$ cat config.mk
export PLATFORM = asap7
export DESIGN_NAME = keypad_scanner
export DESIGN_NICKNAME = d
export VERILOG_FILES = /design/src/rtl/keypad_scanner.sv
export SDC_FILE = /design/constraint.sdc
export NUM_CORES = 1
export LEC_CHECK = 0
export BUFFER_PORTS_ARGS = -buffer_cell BUFx2_ASAP7_75t_R
export CORE_MARGIN = 1
export CORE_UTILIZATION = 58
export CORNER = TC
export DETAILED_ROUTE_END_ITERATION = 16
export MAX_ROUTING_LAYER = M5
export PLACE_DENSITY_LB_ADDON = 0.2
export SYNTH_ARGS = -nofsm -noshare
export SYNTH_HDL_FRONTEND = slang
export SYNTH_SLANG_ARGS = --single-unit
$ cat constraint.sdc
# times in ps, capacitances in fF
create_clock -name clk -period 445 [get_ports clk]
set_clock_uncertainty 5 [all_clocks]
set_input_delay 0 -clock clk [delete_from_list [all_inputs] [get_ports clk]]
set_output_delay 0 -clock clk [all_outputs]
set_load 2 [all_outputs]
$ cat src/rtl/keypad_scanner.sv
// keypad_scanner: 4x4 keypad row scan + debounce; in clk/rst(async low)/scan_en/enable/keypadCol, out keypadRow/key_valid/key_row/key_col/key_held
module keypad_scanner #(
  parameter int DEBOUNCE_TICKS = 4,
  parameter int RELEASE_TICKS  = 4
) (
  input  logic       clk,
  input  logic       rst,
  input  logic       scan_en,
  input  logic       enable,
  input  logic [3:0] keypadCol,
  output logic [3:0] keypadRow,
  output logic       key_valid,
  output logic [1:0] key_row,
  output logic [1:0] key_col,
  output logic       key_held
);
  typedef enum logic [1:0] {IDLE, SCAN, DEBOUNCE, HELD} state_t;
  localparam logic [3:0] DB = 4'(DEBOUNCE_TICKS);
  localparam logic [3:0] RL = 4'(RELEASE_TICKS);
  state_t state, state_n;
  logic [3:0] col_m, col_s, cnt, cnt_n, row_drv_n;
  logic [1:0] row_idx, row_n, cap_col, cap_n, key_row_n, key_col_n, col_idx;
  logic held_n, valid_n, one_low;
  assign one_low = $onehot(~col_s);
  assign col_idx = !col_s[0] ? 2'd0 : !col_s[1] ? 2'd1 : !col_s[2] ? 2'd2 : 2'd3;
  always_comb begin
    state_n   = state;
    row_n     = row_idx;
    cnt_n     = cnt;
    cap_n     = cap_col;
    key_row_n = key_row;
    key_col_n = key_col;
    held_n    = key_held;
    valid_n   = 1'b0;
    if (!enable) begin
      state_n = IDLE;
      row_n   = 2'd0;
      cnt_n   = 4'd0;
      held_n  = 1'b0;
    end else begin
      case (state)
        IDLE: state_n = SCAN;
        SCAN: if (scan_en) begin
          if (one_low) begin
            state_n = DEBOUNCE;
            cnt_n   = 4'd1;
            cap_n   = col_idx;
          end else row_n = row_idx + 2'd1;
        end
        DEBOUNCE: if (scan_en) begin
          if (col_s == ~(4'b0001 << cap_col)) begin
            cnt_n = cnt + 4'd1;
            if (cnt_n == DB) begin
              state_n   = HELD;
              cnt_n     = 4'd0;
              valid_n   = 1'b1;
              held_n    = 1'b1;
              key_row_n = row_idx;
              key_col_n = cap_col;
            end
          end else begin
            state_n = SCAN;
            cnt_n   = 4'd0;
            row_n   = row_idx + 2'd1;
          end
        end
        HELD: if (scan_en) begin
          if (col_s == 4'b1111) begin
            cnt_n = cnt + 4'd1;
            if (cnt_n == RL) begin
              state_n = SCAN;
              cnt_n   = 4'd0;
              held_n  = 1'b0;
              row_n   = row_idx + 2'd1;
            end
          end else cnt_n = 4'd0;
        end
      endcase
    end
    row_drv_n = state_n == IDLE ? 4'b0000 : ~(4'b0001 << row_n);
  end
  always_ff @(posedge clk or negedge rst) begin
    if (!rst) begin
      col_m     <= 4'b1111;
      col_s     <= 4'b1111;
      state     <= IDLE;
      row_idx   <= 2'd0;
      cnt       <= 4'd0;
      cap_col   <= 2'd0;
      keypadRow <= 4'b0000;
      key_valid <= 1'b0;
      key_row   <= 2'd0;
      key_col   <= 2'd0;
      key_held  <= 1'b0;
    end else begin
      col_m     <= keypadCol;
      col_s     <= col_m;
      state     <= state_n;
      row_idx   <= row_n;
      cnt       <= cnt_n;
      cap_col   <= cap_n;
      keypadRow <= row_drv_n;
      key_valid <= valid_n;
      key_row   <= key_row_n;
      key_col   <= key_col_n;
      key_held  <= held_n;
    end
  end
endmodule

==> reports/metrics.yaml, run 1 <==
io_pins: 18
grt_max_degree: 29
critPathCaptureType: "register"
first_pass_iters: 3
grt_pass1_vias: 1461
htreeDepth: 1
post-dp-hpwl_um: 266
arrival_ps: 358
fillers: 174
fmax_mhz: 3050
synth-seq-area-share_pct: 48.1
yosys_register_bits: 28
cts_made_buffers: 3
grt_setup_unrepaired: "no"
slew_violations: 0
diodes: 0
period_share_pct: 73.6
slew_headroom_pct: 59.1
cpPeakStageDelay_ps: 97
nets: 233
cts_resized: 0
die_w_um: 8.17
status: "finished, final reports clean"
crit_fanout: 9
r2r-start: "col_s[0]$_DFF_PN1_"
start_util_pct: 60.9
slowest_stage: "DFFASRHQNx1"
dieArea_um2: 66.7
avgRoutedWirePerCell_um: 1.34
dr_total_vias: 1580
rows: 22
synthesis.area_um2: 22.1
port_buffers: 17
utilization_pct: 74.8
whs_ps: 2.07
peakVddDrop_uv: 1610
cp-start-kind: "register"
clk_latency_ps: 53
reg2reg_slack_ps: 117
min_period_ps: 328
clock_path_buffers: 2
crit_required_ps: 475
grt_pass1_wl_um: 608
gp_congestion: 0.524
grt_usage_pct: 9.02
path_delay_family: "flip-flops"
hold_viol_final: 0
syn_inst: 158
cp.buffers_inverters: 0
layout-drive-gt1-share_pct: 34.8
hold_class: "in2async"
worst_slew_pin_slew_ps: 131
dp_cells: 239
vias_per_cell: 5.90
die_y_um: 8.17
drc: 0
drt-initial-drc-count: 43
finalNonFillerCells: 268
cap_violations: 0
wl_um: 360
final.setup.tns_ps: 0
ys_types: 26
overflow: 0
r2r_cells: 6
crit_type: "reg2reg"
cts_hold_buffers: 21
powerDensity_nw_per_um2: 4370
leakage_nw: 18.4
area_growth_pct: 22.9
antenna_left: 0
coreArea_um2: 36.2
clk_pin_slew_ps: 48
ys_warn_count: 1
avgSynthCellArea_um2: 0.140
cts_tree: "built"
worstPathCellList: "XOR2x2 > OA211x2 > OA33x2 > NOR2x1 > OR3x1 > AND4x1"
setup_viol: 0
ctsRootBufferMaster: "BUFx2"
cts.sinks: 28
r2r-end: "keypadRow[3]$_DFF_PN0_"
post_cts.repair.setup_buffers: 0
[area by class of cell]
| type | count | area [µm²] | area share (%) |
|---|---|---|---|
| clock buffers | 3 | 0.219 | 0.806 |
| tie cells | 28 | 1.22 | 4.52 |
| clock inverters | 1 | 0.0729 | 0.269 |
| inverters | 30 | 1.31 | 4.84 |
| well taps | 44 | 1.28 | 4.73 |
| flip-flops and latches | 28 | 10.6 | 39.1 |
| repair buffers | 42 | 3.06 | 11.3 |
| multi-input cells | 92 | 9.33 | 34.4 |
[power by group]
part	internal [mW]	total [mW]	leakage, nW	switching, mW
sequential	0.0555	0.0611	4.49	0.00554
clock	0.00802	0.0302	0.281	0.0222
combinational	0.0126	0.0271	13.6	0.0145
[cells in the mapped netlist]
master | number | area, µm²
NOR2x1 | 6 | 0.525
BUFx6f | 3 | 0.437
NAND2x1 | 7 | 0.612
AND4x1 | 5 | 0.510
INVx1 | 30 | 1.31
XOR2x2 | 2 | 0.321
AO21x1 | 7 | 0.612
NAND3x1 | 1 | 0.160
OA33x2 | 1 | 0.146
BUFx2 | 3 | 0.219
AND5x1 | 1 | 0.117
OR2x2 | 3 | 0.262
BUFx4f | 1 | 0.117
OA211x2 | 8 | 0.933
OR3x1 | 16 | 1.40
OAI21x1 | 8 | 0.933
DFFASRHQNx1 | 28 | 10.6
AND4x2 | 1 | 0.117
AND2x2 | 6 | 0.525
OA21x2 | 8 | 0.816
OR5x1 | 1 | 0.117
TIEHIx1 | 1 | 0.0437
AND3x1 | 4 | 0.350
OR4x1 | 4 | 0.408
AO31x2 | 1 | 0.233
OR4x2 | 2 | 0.233
[stage by stage]
stage	cell area, µm²	setup WS, ps	total power, mW
final	27.1	117	0.118
after global routing	27.1	110	0.123
after CTS	26.8	121	0.118
after detailed placement	25.0	127	0.0862
after global placement	25.0	137	0.0857
after floorplan	23.3	151	0.0817
[cell families after synthesis]
logic type,count (synthesis),synth area share (%)
DFF,28,48.1
AOI/OAI and AO/OA,33,16.6
other,1,0.198
buffers and inverters,37,9.45
xor gates and xnor gates,2,1.45
and+or+nand+nor,57,24.2
[how the worst max path moves through the flow]
stage | cells past startpoint | endpoint | startpoint
after floorplan | 8 | keypadRow[2]$_DFF_PN0_ | col_s[0]$_DFF_PN1_
after global placement | 6 | keypadRow[3]$_DFF_PN0_ | col_s[0]$_DFF_PN1_
after CTS | 6 | keypadRow[3]$_DFF_PN0_ | col_s[0]$_DFF_PN1_
after detailed placement | 6 | keypadRow[3]$_DFF_PN0_ | col_s[0]$_DFF_PN1_
final | 6 | keypadRow[3]$_DFF_PN0_ | col_s[0]$_DFF_PN1_
after global routing | 6 | keypadRow[3]$_DFF_PN0_ | col_s[0]$_DFF_PN1_
[layout by cell type (no fill, tap or decap), types with 5 or more instances in the layout]
| cell | count |
|---|---|
| BUFx2 | 45 |
| AND4x1 | 5 |
| NAND2x1 | 7 |
| OA21x2 | 8 |
| TIEHIx1 | 28 |
| AND2x2 | 6 |
| OAI21x1 | 8 |
| AO21x1 | 7 |
| INVx1 | 30 |
| NOR2x1 | 6 |
| DFFASRHQNx1 | 28 |
| OR3x1 | 16 |
| OA211x2 | 8 |
[worst register-to-register path: cells and delay by family, from the launching register on]
family           cells  stage delay, ps
flip-flops           1              97
AND/OR/NAND/NOR      3              90
AO/OA/AOI/OAI        2              79
XOR/XNOR             1              40
[sequential cells by signal (all words and copies together) (netlist names)]
name	flops
cnt	4
col_m	4
col_s	4
keypadRow	4
cap_col	2
key_col	2
key_row	2
row_idx	2
state	2
key_held	1
key_valid	1
[per-layer routing]
metal	vias to the layer above	wire, µm	global-route usage [%]	part of all wire [%]
M7	-	0	-	0
M6	0	0	-	0
M5	0	8	2.14	2.2
M4	9	25	2.11	6.9
M3	64	199	15.8	55
M2	872	127	13.4	35
M1	635	-	-	-
Note: power is estimated with default switching activity, not from simulation.
==> run 2: changes to the inputs <==
- ABC_AREA: unset -> 1
- clock period: 445 -> 330 ps (I/O delays scaled with it)
==> run 2 against run 1 <==
Compared with the run above:
- sequential power up 44%
- flip-flop and latch count did not move
- power increased by 68%
- via count is 1.2% higher
- hold slack improved by 1.1 ps
- synthesized area grew 7.7%
- clock-buffer cell count is 1 higher
- critical path depth rose by 4
- combinational power increased by 130%
- critical path type unchanged
- worst setup slack got worse by 93 ps
- cell count grew 10%
- largest power group unchanged
- first-iteration DRC count fell by 7.0%
==> reports/metrics.yaml, run 2 <==
ctsRootBufferMaster: "BUFx2"
top_usage_layer: "M3"
die_w_um: 8.40  # +2.8%
period_share_pct: 92.6  # +19 points
vias_per_cell: 5.40  # -8.4%
crit_type: "reg2reg"
ys_warn_count: 1  # unchanged
synth-main-ff-cell: "DFFASRHQNx1"
avgSynthCellArea_um2: 0.132  # -5.5%
drc: 0  # unchanged
final.setup.tns_ps: 0  # unchanged
slew_violations: 0  # unchanged
cpPeakStageDelay_ps: 88  # -10 ps
crit_fanout: 5  # -4
r2r-start: "col_s[2]$_DFF_PN1_"
reg2reg_slack_ps: 24  # -93 ps
start_util_pct: 60.1  # -0.84 points
io_pins: 18  # unchanged
cts_made_buffers: 3  # unchanged
cp-start-kind: "register"
overflow: 0  # unchanged
yosys.area.top_type: "DFFASRHQNx1"
synthesis.area_um2: 23.8  # +7.7%
m4_usage_pct: 1.74  # -0.36 points
clk_latency_ps: 52  # about the same
post-dp-hpwl_um: 282  # +5.7%
area_growth_pct: 23.9
grt_pass1_vias: 1547  # +5.9%
grt_setup_unrepaired: "no"
critPathCaptureType: "register"
gp_congestion: 0.522  # -0.40%
worst_slew_pin_slew_ps: 132  # +0.696 ps
arrival_ps: 335  # -22 ps
synth_most_common_cell: "INVx1"
async_flop_share_pct: 100  # unchanged
design_area_um2: 29.4  # +8.5%
dieArea_um2: 70.6  # +5.8%
clk_pin_slew_ps: 45  # -3 ps
cts.sinks: 28  # unchanged
grt_usage_pct: 9.35  # +0.33 points
status: "finished, final reports clean"
endpoint: "keypadRow[0]$_DFF_PN0_"
use_m3_pct: 15.8  # +0.064 points
syn_inst: 180  # +14%
grt_pass1_wl_um: 637  # +4.8%
synth_common_cells: "INVx1, DFFASRHQNx1, NAND2x1"
clock_path_buffers: 2  # unchanged
synthTopCellsByArea: "DFFASRHQNx1, INVx1, NAND2x1"
coreArea_um2: 39.6  # +9.2%
fmax_mhz: 3270  # +7.2%
hold_class: "in2reg"
m2_usage_pct: 15.2  # +1.8 points
dr_total_vias: 1599  # +1.2%
hold_viol_final: 0  # unchanged
diodes: 0  # unchanged
slowest_stage: "DFFASRHQNx1"
synth-seq-area-share_pct: 44.7  # -3.4 points
first_pass_iters: 2  # -1
power_mw: 0.199  # +68%
grt_max_degree: 29  # unchanged
powerDensity_nw_per_um2: 6770  # +55%
wl_um: 370  # +2.8%
layout_common_cells: "BUFx2, INVx1, DFFASRHQNx1, TIEHIx1, NAND2x1"
r2r_cells: 10  # +4
startpoint: "col_s[2]$_DFF_PN1_"
placed_area_um2: 27.3  # +9.2%
peakVddDrop_uv: 3320  # +110%
htreeDepth: 1  # unchanged
setup_viol: 0  # unchanged
layout-drive-gt1-share_pct: 25.6  # -9.2 points
worstPathCellList: "NOR2x1 > INVx2 > OAI21x1 > NOR2x1 > AOI21x1 > OAI21x1 > INVx1 > NAND3x1 > NAND2x1 > NAND2x1"
nets: 259  # +11%
synth.top_cell.area_share_pct: 44.7  # -3.4 points
crit_required_ps: 360  # -115 ps
slew_headroom_pct: 58.9  # -0.22 points
port_buffers: 17  # unchanged
rows: 23  # +4.5%
yosys_register_bits: 28  # unchanged
antenna_left: 0  # unchanged
leakage_nw: 19.1  # +4.1%
cap_violations: 0  # unchanged
drt-initial-drc-count: 40  # -7.0%
final_common_cell: "BUFx2"
cts_tree: "built"
min_period_ps: 306  # -21.9 ps
ys_types: 22  # -15%
fillers: 192  # +10%
r2r-end: "keypadRow[0]$_DFF_PN0_"
cts_resized: 0  # unchanged
avgRoutedWirePerCell_um: 1.25  # -6.9%
die_y_um: 8.40  # +2.8%
run 2: repair_timing:
action	in CTS	in global routing
endpoints found under the setup margin	0	0
setup buffers	0	0
hold buffers	22	2
hold endpoints to repair	43	2
run 2: worst min path at each step:
stage                  from            endpoint  depth (start not counted)
2_1_floorplan           rst  col_m[0]$_DFF_PN1_                          0
3_3_place_gp   keypadCol[0]  col_m[0]$_DFF_PN1_                          1
3_5_place_dp   keypadCol[1]  col_m[1]$_DFF_PN1_                          1
4_1_cts             scan_en  cnt[0]$_DFFE_PN0P_                          5
5_1_grt        keypadCol[0]  col_m[0]$_DFF_PN1_                          5
6_report       keypadCol[0]  col_m[0]$_DFF_PN1_                          5
run 2: cell families (layout without fill, tap and decap cells):
| kind of cell | count (synthesis) | in the layout | synth area share [%] |
|---|---|---|---|
| AND/OR/NAND/NOR | 66 | 66 | 27.2 |
| buffers and inverters | 45 | 88 | 9.02 |
| flip-flops | 28 | 28 | 44.7 |
| XOR/XNOR | 3 | 3 | 2.02 |
| other | 1 | 28 | 0.184 |
| AO/OA/AOI/OAI | 37 | 37 | 16.9 |
run 2: final cells by class:
cell class / instances / area [µm²] / share of cell area, %
clock buffers: 4 / 0.394 / 1.34
inverters: 43 / 1.91 / 6.49
multi-input cells: 106 / 11.0 / 37.2
flip-flops and latches: 28 / 10.6 / 36.1
well taps: 46 / 1.34 / 4.56
tie cells: 28 / 1.22 / 4.16
repair buffers: 41 / 2.99 / 10.2
run 2: worst max-delay path: cells and delay by family (launching register included):
family | cells | cell delay (ps)
AOI/OAI and AO/OA | 3 | 63
buffers and inverters | 2 | 33
and+or+nand+nor | 5 | 99
DFF | 1 | 88
run 2: routing by layer:
layer / part of all wire [%] / routed length (µm)
M6: 0 / 0
M4: 9.5 / 35
M3: 54 / 198
M5: 1.4 / 5
M2: 35 / 129
M7: 0 / 0
run 2: stage by stage:
step	hold WS (ps)	instances	setup slack (ps)	utilization (%)
6_report	3.13	296	24.3	74.4
3_3_place_gp	0.424	268	36.5	69.0
4_1_cts	0.169	294	24.5	74.0
5_1_grt	0.653	296	11.9	74.4
2_1_floorplan	-31.7	207	44.4	-
3_5_place_dp	0.494	268	30.5	69.0
run 2: power breakdown:
part	switching, mW	internal [mW]
Combinational	0.0385	0.0247
Clock	0.0287	0.0196
Sequential	0.00821	0.0797
